File: config.mk
export PLATFORM = ihp-sg13g2
export DESIGN_NAME = l1_mem_arbiter
export DESIGN_NICKNAME = d
export VERILOG_FILES = /design/src/rtl/l1_mem_arbiter.sv
export SDC_FILE = /design/constraint.sdc
export NUM_CORES = 1
export LEC_CHECK = 0
export ABC_AREA = 1
export CAP_MARGIN = 20
export CORE_AREA = 18 18 455 458
export DETAILED_ROUTE_END_ITERATION = 8
export DIE_AREA = 0 0 473 476
export DONT_BUFFER_PORTS = 1
export GPL_TIMING_DRIVEN = 0
export PLACE_DENSITY = 0.37
export SLEW_MARGIN = 20
export SYNTH_ARGS = -nofsm -noshare
export SYNTH_HDL_FRONTEND = slang
export SYNTH_SLANG_ARGS = --single-unit
File: constraint.sdc
create_clock -name clk -period 3.47 [get_ports clk]
set_clock_uncertainty 0.2 [all_clocks]
set_input_delay 0.1735 -clock clk [delete_from_list [all_inputs] [get_ports clk]]
set_output_delay 0.1735 -clock clk [all_outputs]
set_load 0.02 [all_outputs]
File: src/rtl/l1_mem_arbiter.sv
// l1_mem_arbiter
//   Arbitrates between an I-cache and a D-cache for one shared L2/memory port.
//   At most one L2 transaction is outstanding at a time. When both caches
//   request in the same IDLE cycle, the cache that was not granted last wins.
//   A per-cycle conflict pulse goes out on arb_conflict_sig, and a saturating
//   counter (conflict_count) tracks how many conflicts have occurred.
//
// Ports
//   clk, rst_n                    clock, asynchronous active-low reset
//   i_pmem_read/addr              I-cache fill request (held until i_pmem_resp)
//   i_pmem_rdata/resp             I-cache fill data and completion pulse
//   d_pmem_read/write/addr/wdata  D-cache fill/writeback request
//   d_pmem_rdata/resp             D-cache fill data and completion pulse
//   l2_read/write/addr/wdata      registered request to L2
//   l2_rdata/resp                 L2 read data and completion pulse
//   arb_conflict_sig              both caches requesting while IDLE
//   conflict_count                saturating count of conflict pulses
module l1_mem_arbiter #(
    parameter int unsigned ADDR_W = 32,
    parameter int unsigned LINE_W = 256
) (
    input  logic              clk,
    input  logic              rst_n,

    input  logic              i_pmem_read,
    input  logic [ADDR_W-1:0] i_pmem_addr,
    output logic [LINE_W-1:0] i_pmem_rdata,
    output logic              i_pmem_resp,

    input  logic              d_pmem_read,
    input  logic              d_pmem_write,
    input  logic [ADDR_W-1:0] d_pmem_addr,
    input  logic [LINE_W-1:0] d_pmem_wdata,
    output logic [LINE_W-1:0] d_pmem_rdata,
    output logic              d_pmem_resp,

    output logic              l2_read,
    output logic              l2_write,
    output logic [ADDR_W-1:0] l2_addr,
    output logic [LINE_W-1:0] l2_wdata,
    input  logic [LINE_W-1:0] l2_rdata,
    input  logic              l2_resp,

    output logic              arb_conflict_sig,
    output logic [15:0]       conflict_count
);

    typedef enum logic [1:0] {
        StIdle   = 2'd0,
        StServeI = 2'd1,
        StServeD = 2'd2
    } state_e;

    state_e            state_q;
    logic              last_grant_d_q;  // 1: D was granted last, 0: I was
    logic              l2_read_q;
    logic              l2_write_q;
    logic [ADDR_W-1:0] l2_addr_q;
    logic [LINE_W-1:0] l2_wdata_q;
    logic [15:0]       conflict_count_q;

    logic i_req;
    logic d_req;
    logic conflict_raw;
    logic grant_d;

    always_comb begin
        i_req        = i_pmem_read;
        d_req        = d_pmem_read | d_pmem_write;
        conflict_raw = (state_q == StIdle) & i_req & d_req;
        // D wins when alone, or on a conflict if I was granted last.
        grant_d      = d_req & (~i_req | ~last_grant_d_q);
    end

    // Responses are combinational on l2_resp so the cache sees completion in
    // the same cycle the data is valid.
    always_comb begin
        i_pmem_rdata     = l2_rdata;
        d_pmem_rdata     = l2_rdata;
        i_pmem_resp      = (state_q == StServeI) & l2_resp;
        d_pmem_resp      = (state_q == StServeD) & l2_resp;
        // Gated by rst_n so requests held during reset never show a conflict.
        arb_conflict_sig = conflict_raw & rst_n;
        l2_read          = l2_read_q;
        l2_write         = l2_write_q;
        l2_addr          = l2_addr_q;
        l2_wdata         = l2_wdata_q;
        conflict_count   = conflict_count_q;
    end

    always_ff @(posedge clk or negedge rst_n) begin
        if (!rst_n) begin
            state_q          <= StIdle;
            last_grant_d_q   <= 1'b0;
            l2_read_q        <= 1'b0;
            l2_write_q       <= 1'b0;
            l2_addr_q        <= '0;
            l2_wdata_q       <= '0;
            conflict_count_q <= '0;
        end else begin
            if (conflict_raw && (conflict_count_q != 16'hFFFF)) begin
                conflict_count_q <= conflict_count_q + 16'd1;
            end
            unique case (state_q)
                StIdle: begin
                    if (grant_d) begin
                        state_q        <= StServeD;
                        last_grant_d_q <= 1'b1;
                        l2_addr_q      <= d_pmem_addr;
                        l2_wdata_q     <= d_pmem_wdata;
                        // A writeback takes priority over a simultaneous fill.
                        l2_write_q     <= d_pmem_write;
                        l2_read_q      <= ~d_pmem_write;
                    end else if (i_req) begin
                        state_q        <= StServeI;
                        last_grant_d_q <= 1'b0;
                        l2_addr_q      <= i_pmem_addr;
                        l2_read_q      <= 1'b1;
                        l2_write_q     <= 1'b0;
                    end
                end
                StServeI, StServeD: begin
                    // No abort path: the transaction runs to l2_resp even if
                    // the requester drops its request.
                    if (l2_resp) begin
                        state_q    <= StIdle;
                        l2_read_q  <= 1'b0;
                        l2_write_q <= 1'b0;
                    end
                end
                default: begin
                    state_q    <= StIdle;
                    l2_read_q  <= 1'b0;
                    l2_write_q <= 1'b0;
                end
            endcase
        end
    end

endmodule

==> results of run 1 <==
[metal layers]
layer	part of all wire, %	vias to the layer above	GRT usage (%)
Metal5	0.42	-	0.0511
Metal3	49	194	9.54
Metal4	1.1	18	0.0676
Metal1	-	5111	-
Metal2	50	5297	12.0
[state kept, by name, summed over array words and instances, names as in the netlist]
| register | cells |
|---|---|
| l2_wdata | 256 |
| l2_read | 1 |
| state_q | 2 |
| last_grant_d_q | 1 |
| conflict_count | 16 |
| l2_addr | 32 |
| l2_write | 1 |
[cells in the final DEF (no fill, tap or decap), types with 3 or more instances in the layout]
| cell | Yosys | routed |
|---|---|---|
| a21oi_1 | 36 | 36 |
| a22oi_1 | 32 | 32 |
| buf_1 | 557 | 601 |
| buf_16 | 0 | 50 |
| buf_8 | 2 | 3 |
| dfrbpq_1 | 309 | 309 |
| dlygate4sd3_1 | 0 | 325 |
| inv_1 | 50 | 50 |
| mux2_1 | 257 | 257 |
| nand2_1 | 54 | 54 |
| nand3_1 | 34 | 34 |
| nor2_1 | 6 | 6 |
| nor2b_1 | 5 | 5 |
| nor3_2 | 3 | 3 |
| o21ai_1 | 9 | 9 |
| xnor2_1 | 5 | 5 |
| xor2_1 | 3 | 3 |
[kinds of logic after synthesis]
kind of cell	after synthesis	synth area share, %
compound gates	77	2.91
xor+xnor	8	0.447
buf+inv	612	16.9
flops	309	58.3
mux	257	17.9
simple gates	109	3.52
[stage by stage]
step	total power, mW	util [%]	worst slack, ns
2_1_floorplan	10.9	-	1.57
3_3_place_gp	12.1	13.6	0.577
3_5_place_dp	12.2	13.8	0.140
4_1_cts	16.0	17.4	0.156
5_1_grt	16.6	17.7	0.0457
6_report	15.8	17.7	0.802
[report_power, final]
group          switching (mW)  internal, mW  total, mW
clock network            1.14          2.08       3.22
logic                    1.36          1.97       3.33
registers                2.07          7.23       9.29
[repair_timing]
action,4_1_cts,5_1_grt
setup buffers,0,0
gates resized for setup,0,1
setup endpoints to repair,0,3
hold buffers,294,32
endpoints found under the hold margin,348,81
[area by class of cell]
cell class / count / area, sq um
buffer: 562 / 4130
clock buffer: 50 / 2250
fill: 13362 / 157000
inverter: 50 / 272
multi-input combinational: 451 / 6450
sequential: 309 / 15100
timing repair buffer: 371 / 5680
[how the worst min path moves through the flow]
stage	from	end	slack [ns]	depth (start not counted)
after floorplan	rst_n	conflict_count[0]$_DFFE_PN0P_	0.07	0
after global placement	d_pmem_addr[20]	l2_addr[20]$_DFFE_PN0P_	0.09	2
after detailed placement	d_pmem_addr[0]	l2_addr[0]$_DFFE_PN0P_	0.09	2
after CTS	d_pmem_wdata[22]	l2_wdata[22]$_DFFE_PN0P_	-0.24	1
after global routing	rst_n	l2_wdata[233]$_DFFE_PN0P_	-0.02	0
final	rst_n	l2_wdata[234]$_DFFE_PN0P_	-0.15	0
==> impl_metrics.tcl, run 1 <==
set metrics [dict create \
    outcome "complete, but fails checks" \
    failed_checks "negative hold slack, max-fanout violations" \
    htreeDepth 3 \
    reg2reg_from "last_grant_d_q$_DFFE_PN0P_" \
    die_h_um 476 \
    area_growth_pct 30.5 \
    num_vias 10620 \
    drtIter0Drc 570 \
    drv_cap 0 \
    io_pins 1403 \
    crit_path_max_fanout 8 \
    clk_latency_ns 0.29 \
    synth_commonest_cells "buf_1 (557), dfrbpq_1 (309), mux2_1 (257)" \
    peakVddDrop_uv 4640 \
    cts_tree "done" \
    synth_area_leaders "dfrbpq_1 (58%), mux2_1 (18%), buf_1 (16%)" \
    rsz0062_at_grt "false" \
    criticalPathCategory "register to register" \
    worst-path-stages 11 \
    drc 0 \
    r2r_cells 11 \
    crit_path_end "l2_wdata[237]$_DFFE_PN0P_" \
    cp_cell_sequence "nand2_1 -> nand2_1 -> buf_1 -> inv_1 -> nand2_1 -> buf_1 -> buf_1 -> buf_1 -> buf_1 -> buf_1 -> mux2_1" \
    crit_slowest_cell "buf_1" \
    synth.most_common_cell "buf_1" \
    p_leak_nw 10100 \
    vias_per_cell 5.92 \
    wl_per_cell_um 55.7 \
    core-area_sq_mm 0.191 \
    wl_metal2_mm 49.8 \
    antenna_found_initial 0 \
    chipWidth_um 473 \
    place.gp.congestion 0.706 \
    fmax_mhz 375 \
    first_global_vias 11844 \
    crit_path_frequent_cell "buf_1" \
    startpoint_type "register" \
    ys_seq_elements 309 \
    synthFlopType "dfrbpq_1" \
    initial_utilization_pct 13.6 \
    final-max-slew-violation-count 0 \
    fin_crit_sh_pct 76.9 \
    instances_no_fill 1793 \
    place_inst 1417 \
    cp.buffers_inverters 7 \
    syn_inst 1372 \
    maxSlewHeadroom_pct 75.2 \
    ys_warn_count 1 \
    r2r_slack_ns 0.80 \
    grt_pass1_wl_mm 130 \
    tightest_slew_ns 0.621 \
    track_usage_pct 5.37 \
    postSynthAreaPerCell_sq_um 18.9 \
    setup_violations 0 \
    startpoint "last_grant_d_q$_DFFE_PN0P_" \
    drtAntennaViolNets 0 \
    hold_viol_final 139 \
    metal4WireLength_mm 1.06 \
    totalWireLength_mm 99.8 \
    core.rowCount 116 \
    wl_metal3_mm 48.5 \
    netlist_area_sq_mm 0.0260 \
    p_per_area_mw_per_mm2 467 \
    synth_top_area_cell "dfrbpq_1" \
    dpl.hpwl_mm 81.9 \
    placed_cell_area_sq_mm 0.0263 \
    hold-worst-slack_ns -0.147 \
    tns_ns 0 \
    path_clk_slew_ns 0.03 \
    cts_sinks 309 \
    antenna_cells 0 \
    yosysSeqAreaShare_pct 58.3 \
    grt_max_degree 311 \
    cts_buffers 48 \
    end_kind "register" \
    drive_above_1_share_pct 3.51 \
    tapCellCount 0 \
    design_area_sq_mm 0.0339 \
    r2r-end "l2_wdata[237]$_DFFE_PN0P_" \
    drv_fanout 1 \
    clock_path_buffers 3 \
    die_area_sq_mm 0.225 \
    yosysTopAreaCellShare_pct 58.3 \
    hp-class "primary input to asynchronous set/reset pin" \
    cp.required_ns 3.44 \
    io_buffer_count 0 \
    synth_cell_types 22 \
    cp.arrival_ns 2.63 \
    crit_family "buffers and inverters" \
    first_pass_iters 4 \
    post-route-min-period_ns 2.67 \
    fin_nets 2375 \
    crit_path_max_incr_delay_ns 0.31 \
    synth_nets 1954 \
    overflow 0 \
    root_buffer "buf_16" \
]
No activity file was read; power rests on OpenSTA's default activity.
==> inputs of run 2 (changes only) <==
- clock period: 3.47 -> 2.7 ns (I/O delays scaled with it)
==> run 2 against run 1 <==
  * The run still ends with negative hold slack, max-fanout violations unresolved
  * Worst hold slack better by 0.0018 ns
  * Via count grew 1.2%
  * Register-to-register slack got worse by 0.48 ns
  * Cell area increased by 0.26%
  * Setup slack got worse by 0.48 ns
  * Largest power group unchanged
  * Highest routed layer unchanged
==> impl_metrics.tcl, run 2 (same netlist as run 1, synthesis figures left out) <==
set metrics [dict create \
    outcome "complete, but fails checks" \
    failed_checks "negative hold slack, max-fanout violations" \
    die_area_sq_mm 0.225 \
    p_clk_share_pct 20.3 \
    fmax_mhz 420 \
    cts_tree "done" \
    fin_crit_sh_pct 88.2 \
    drv_cap 0 \
    p_leak_nw 10100 \
    clk_latency_ns 0.29 \
    track_usage_pct 5.37 \
    tns_ns 0 \
    io_pins 1403 \
    drtIter0Drc 555 \
    fillers 13358 \
    cts_buffers 48 \
    crit_slowest_cell "dfrbpq_1" \
    antenna_found_initial 0 \
    crit_family "simple AND/OR/NAND/NOR gates" \
    totalWireLength_mm 100 \
    drc 0 \
    cts_sinks 309 \
    final_cell_mix "buf_1 (591), dlygate4sd3_1 (328), dfrbpq_1 (309)" \
    root_buffer "buf_16" \
    internal_power_mw 14.5 \
    cp.buffers_inverters 3 \
    setup_violations 0 \
    peakVddDrop_uv 5950 \
    crit_path_max_incr_delay_ns 0.29 \
    place.gp.congestion 0.706 \
    dpl.hpwl_mm 81.9 \
    startpoint_type "register" \
    clock_path_buffers 3 \
    htreeDepth 3 \
    chipWidth_um 473 \
    core.rowCount 116 \
    final-max-slew-violation-count 0 \
    antenna_cells 0 \
    drive_above_1_share_pct 4.23 \
    maxSlewHeadroom_pct 73.8 \
    tightest_slew_ns 0.657 \
    cp.required_ns 2.66 \
    largest_reg_flops 256 \
    die_h_um 476 \
    area_growth_pct 30.8 \
    layout_commonest_cell "buf_1" \
    p_seq_share_pct 58.6 \
    rsz0062_at_grt "false" \
    path_clk_slew_ns 0.02 \
    io_buffer_count 0 \
    hp-class "primary input to asynchronous set/reset pin" \
    cp_cell_sequence "nand2_2 -> nor3_2 -> nand4_1 -> nor3_2 -> nand4_1 -> buf_2 -> nor2_2 -> nand3_1 -> nand2_2 -> buf_8 -> buf_1 -> nand3_1 -> nand2_1" \
    p_sw_mw 5.88 \
    first_global_vias 11837 \
    post-route-min-period_ns 2.38 \
    cp.arrival_ns 2.34 \
    criticalPathCategory "register to register" \
    drtAntennaViolNets 0 \
    hold-worst-slack_ns -0.145 \
    vias_per_cell 5.98 \
    overflow 0 \
    hold_viol_final 133 \
    crit_path_max_fanout 8 \
    fin_nets 2379 \
    drv_fanout 1 \
    wl_per_cell_um 55.9 \
    core-area_sq_mm 0.191 \
    grt_max_degree 311 \
    num_vias 10750 \
    p_comb_share_pct 21.1 \
    end_kind "register" \
    switching_share_pct 28.8 \
    p_per_area_mw_per_mm2 600 \
    grt_pass1_wl_mm 130 \
    tapCellCount 0 \
    initial_utilization_pct 13.6 \
    first_pass_iters 4 \
]
==> run 2: cell count changes in the layout (fill, tap and decap cells not counted), sizes merged <==
| cell | previous run | this run |
|---|---|---|
| dlygate4sd3 | 325 | 328 |
| buf | 658 | 659 |
==> run 2: final timing paths <==
path | endpoint | cells past startpoint | slack [ns] | startpoint
worst max-delay path | conflict_count[12]$_DFFE_PN0P_ | 13 | 0.32 | conflict_count[0]$_DFFE_PN0P_
worst min-delay path | l2_wdata[214]$_DFFE_PN0P_ | 0 | -0.14 | rst_n
worst max register to register | conflict_count[12]$_DFFE_PN0P_ | 13 | 0.32 | conflict_count[0]$_DFFE_PN0P_
worst min register to register | last_grant_d_q$_DFFE_PN0P_ | 2 | 0.11 | last_grant_d_q$_DFFE_PN0P_
max in group asynchronous | l2_wdata[247]$_DFFE_PN0P_ | 2 | 1.82 | rst_n
min in group clk | conflict_count[0]$_DFFE_PN0P_ | 5 | 0.08 | d_pmem_write
==> run 2: layer usage <==
metal   track usage [%]  vias to the layer above  wire [um]
Metal1                -                     5123          -
Metal2             12.0                     5385      50200
Metal3             9.54                      223      48700
Metal4           0.0676                       19       1130
Metal5           0.0511                        -        351
==> run 2: worst register-to-register path: cells and delay by family (launching register included) <==
family	cells	stage delay [ns]
and+or+nand+nor	10	1.37
DFF	1	0.29
buffers and inverters	3	0.39
==> run 2: timing repair <==
action / CTS / global route
resized for setup: 11 / 3
setup buffers: 0 / 2
hold endpoints to repair: 366 / 87
setup endpoints to repair: 164 / 141
gates cloned: 0 / 0
hold buffers: 294 / 35
==> run 2: final cells by class <==
class | instances | area [sq um] | share of cell area [%]
Sequential cell | 309 | 15100 | 44.5
Multi-Input combinational cell | 451 | 6450 | 19.0
Timing Repair Buffer | 376 | 5770 | 17.0
Buffer | 561 | 4120 | 12.1
Clock buffer | 50 | 2250 | 6.61
Inverter | 50 | 274 | 0.806
==> run 2: power by group through the flow <==
stage          Sequential (mW)  Combinational [mW]  Clock [mW]
6_report                  11.9                4.31        4.14
5_1_grt                   12.2                4.71        4.41
4_1_cts                   12.0                4.31        4.21
3_5_place_dp              12.0                3.68           0
3_3_place_gp              12.1                3.47           0
2_1_floorplan             11.1                2.82           0
==> run 2: through the flow <==
step | setup slack (ns) | power [mW] | area [sq um] | cells | utilization, %
5_1_grt | 0.0132 | 21.3 | 34000 | 1797 | 17.8
3_5_place_dp | -0.592 | 15.7 | 26300 | 1417 | 13.8
2_1_floorplan | 0.802 | 14.0 | 26000 | 1372 | -
4_1_cts | 0.0284 | 20.5 | 33400 | 1760 | 17.4
6_report | 0.320 | 20.4 | 34000 | 1797 | 17.8
3_3_place_gp | -0.155 | 15.6 | 26000 | 1372 | 13.6
==> inputs of run 3 (changes only) <==
- CORE_AREA: 18 18 455 458 -> 18 18 467 470
- DIE_AREA: 0 0 473 476 -> 0 0 485 488
- PLACE_DENSITY: 0.37 -> 0.36
==> run 3 against run 2 <==
  * The run still ends with negative hold slack, max-fanout violations unresolved
  * Utilization fell by 0.92 points
  * Global-route usage fell by 0.25 points
  * Setup slack got worse by 0.061 ns
  * Register-to-register slack got worse by 0.06 ns
  * Sequential cell count did not move
  * Non-clock buffer count fell by 2
  * Total power rose by 0.55%
  * Maximum frequency fell by 2.5%
  * Die area rose by 5.1%
  * Critical endpoint is now conflict_count[10]$_DFFE_PN0P_
==> impl_metrics.tcl, run 3 (same netlist as run 1, synthesis figures left out) <==
set metrics [dict create \
    fin_crit_sh_pct 90.4 \
    drtAntennaViolNets 0 \
    cp.arrival_ns 2.41 \
    core-area_sq_mm 0.202 \
    cp.required_ns 2.66 \
    wl_metal2_mm 51.3 \
    fin_ws_ns 0.259 \
    fin_nets 2377 \
    rsz0062_at_grt "false" \
    core.rowCount 119 \
    first_global_vias 11818 \
    antenna_cells 0 \
    grt_pass1_wl_mm 129 \
    initial_utilization_pct 12.9 \
    failed_checks "negative hold slack, max-fanout violations" \
    cp.buffers_inverters 3 \
    metal4WireLength_mm 1.10 \
    wl_metal3_mm 48.9 \
    die_area_sq_mm 0.237 \
    chipWidth_um 485 \
    num_vias 10654 \
    crit_family "simple AND/OR/NAND/NOR gates" \
    drive_above_1_share_pct 4.40 \
    drv_fanout 2 \
    totalWireLength_mm 101 \
    die_h_um 488 \
    tapCellCount 0 \
    clock_path_buffers 3 \
    switching_share_pct 29.3 \
    reg2reg_from "conflict_count[0]$_DFFE_PN0P_" \
    drv_cap 0 \
    final_cell_mix "buf_1 (588), dlygate4sd3_1 (326), dfrbpq_1 (309)" \
    p_clk_share_pct 20.2 \
    peakVddDrop_uv 6550 \
    r2r-end "conflict_count[10]$_DFFE_PN0P_" \
    place_inst 1416 \
    setup_violations 0 \
    cts_buffers 48 \
    tightest_slew_ns 0.808 \
    track_usage_pct 5.13 \
    crit_path_max_fanout 8 \
    p_comb_share_pct 21.4 \
    cts_sinks 309 \
    place.gp.congestion 0.688 \
    first_pass_iters 5 \
    antenna_found_initial 2 \
    p_sw_mw 6.02 \
    startpoint "conflict_count[0]$_DFFE_PN0P_" \
    p_per_area_mw_per_mm2 604 \
    final-max-slew-violation-count 0 \
    end_kind "register" \
    post-route-min-period_ns 2.44 \
    clk_latency_ns 0.29 \
    crit_path_max_incr_delay_ns 0.33 \
    htreeDepth 3 \
    r2r_cells 13 \
    crit_slowest_cell "dfrbpq_1" \
    r2r_slack_ns 0.26 \
    internal_power_mw 14.5 \
    maxSlewHeadroom_pct 67.8 \
    fin_total_pwr_mw 20.5 \
    root_buffer "buf_16" \
    hold-worst-slack_ns -0.166 \
    area_growth_pct 30.8 \
    io_buffer_count 0 \
    hold_viol_final 87 \
    path_clk_slew_ns 0.03 \
    dpl.hpwl_mm 82.8 \
    p_leak_nw 10800 \
    criticalPathCategory "register to register" \
    largest_reg_flops 256 \
    hp-class "primary input to asynchronous set/reset pin" \
    io_pins 1403 \
    fmax_mhz 410 \
    drc 0 \
    wl_per_cell_um 56.5 \
    dpl_worst_slack_ns -0.600 \
    instances_no_fill 1796 \
    drtIter0Drc 528 \
    overflow 0 \
    outcome "complete, but fails checks" \
    topRoutingLayerUsed "Metal5" \
    vias_per_cell 5.93 \
    layout_commonest_cell "buf_1" \
    startpoint_type "register" \
    cp_cell_sequence "nand2_2 -> nor3_2 -> nand4_1 -> nor3_2 -> nand4_1 -> buf_4 -> nor2_2 -> nand3_1 -> nand2_2 -> buf_8 -> buf_1 -> nand3_1 -> nand2_1" \
    cts_tree "done" \
    grt_max_degree 311 \
    p_seq_share_pct 58.4 \
]
[run 3: stage by stage]
step           area [sq um]  utilization (%)  TNS, ns
3_5_place_dp          26300             13.0   -48.01
5_1_grt               34000             16.9        0
3_3_place_gp          26000             12.9    -7.00
4_1_cts               33400             16.5        0
6_report              34000             16.9        0
2_1_floorplan         26000                -        0
[run 3: power by group through the flow]
stage          Combinational [mW]  Sequential, mW  Clock [mW]
4_1_cts                      4.36            12.0        4.21
2_1_floorplan                2.82            11.1           0
3_5_place_dp                 3.72            12.1           0
5_1_grt                      4.80            12.2        4.41
6_report                     4.39            12.0        4.15
3_3_place_gp                 3.54            12.1           0
[run 3: cell type report]
| class | instances | area, sq um |
|---|---|---|
| Sequential cell | 309 | 15100 |
| Inverter | 50 | 274 |
| Clock buffer | 49 | 2220 |
| Multi-Input combinational cell | 451 | 6450 |
| Clock inverter | 2 | 12.7 |
| Buffer | 561 | 4130 |
| Fill cell | 14223 | 168000 |
| Timing Repair Buffer | 374 | 5760 |
[run 3: worst max path at each step]
stage,to,slack [ns],cells after the start
floorplan,conflict_count[4]$_DFFE_PN0P_,0.80,11
global route,l2_addr[9]$_DFFE_PN0P_,0.02,11
CTS,l2_wdata[248]$_DFFE_PN0P_,0.007,11
finish,conflict_count[10]$_DFFE_PN0P_,0.26,13
detailed placement,l2_wdata[209]$_DFFE_PN0P_,-0.60,11
global placement,l2_wdata[242]$_DFFE_PN0P_,-0.19,9
[run 3: timing repair]
item,4_1_cts,5_1_grt
endpoints found under the hold margin,380,93
setup endpoints to repair,177,106
gates cloned,0,0
gates resized for setup,12,5
hold buffers,294,33
setup buffers,0,1
[run 3: metal layers]
metal	up-vias	global-route usage, %
Metal5	-	0.0213
Metal1	5116	-
Metal2	5346	11.5
Metal3	180	9.13
Metal4	12	0.0440
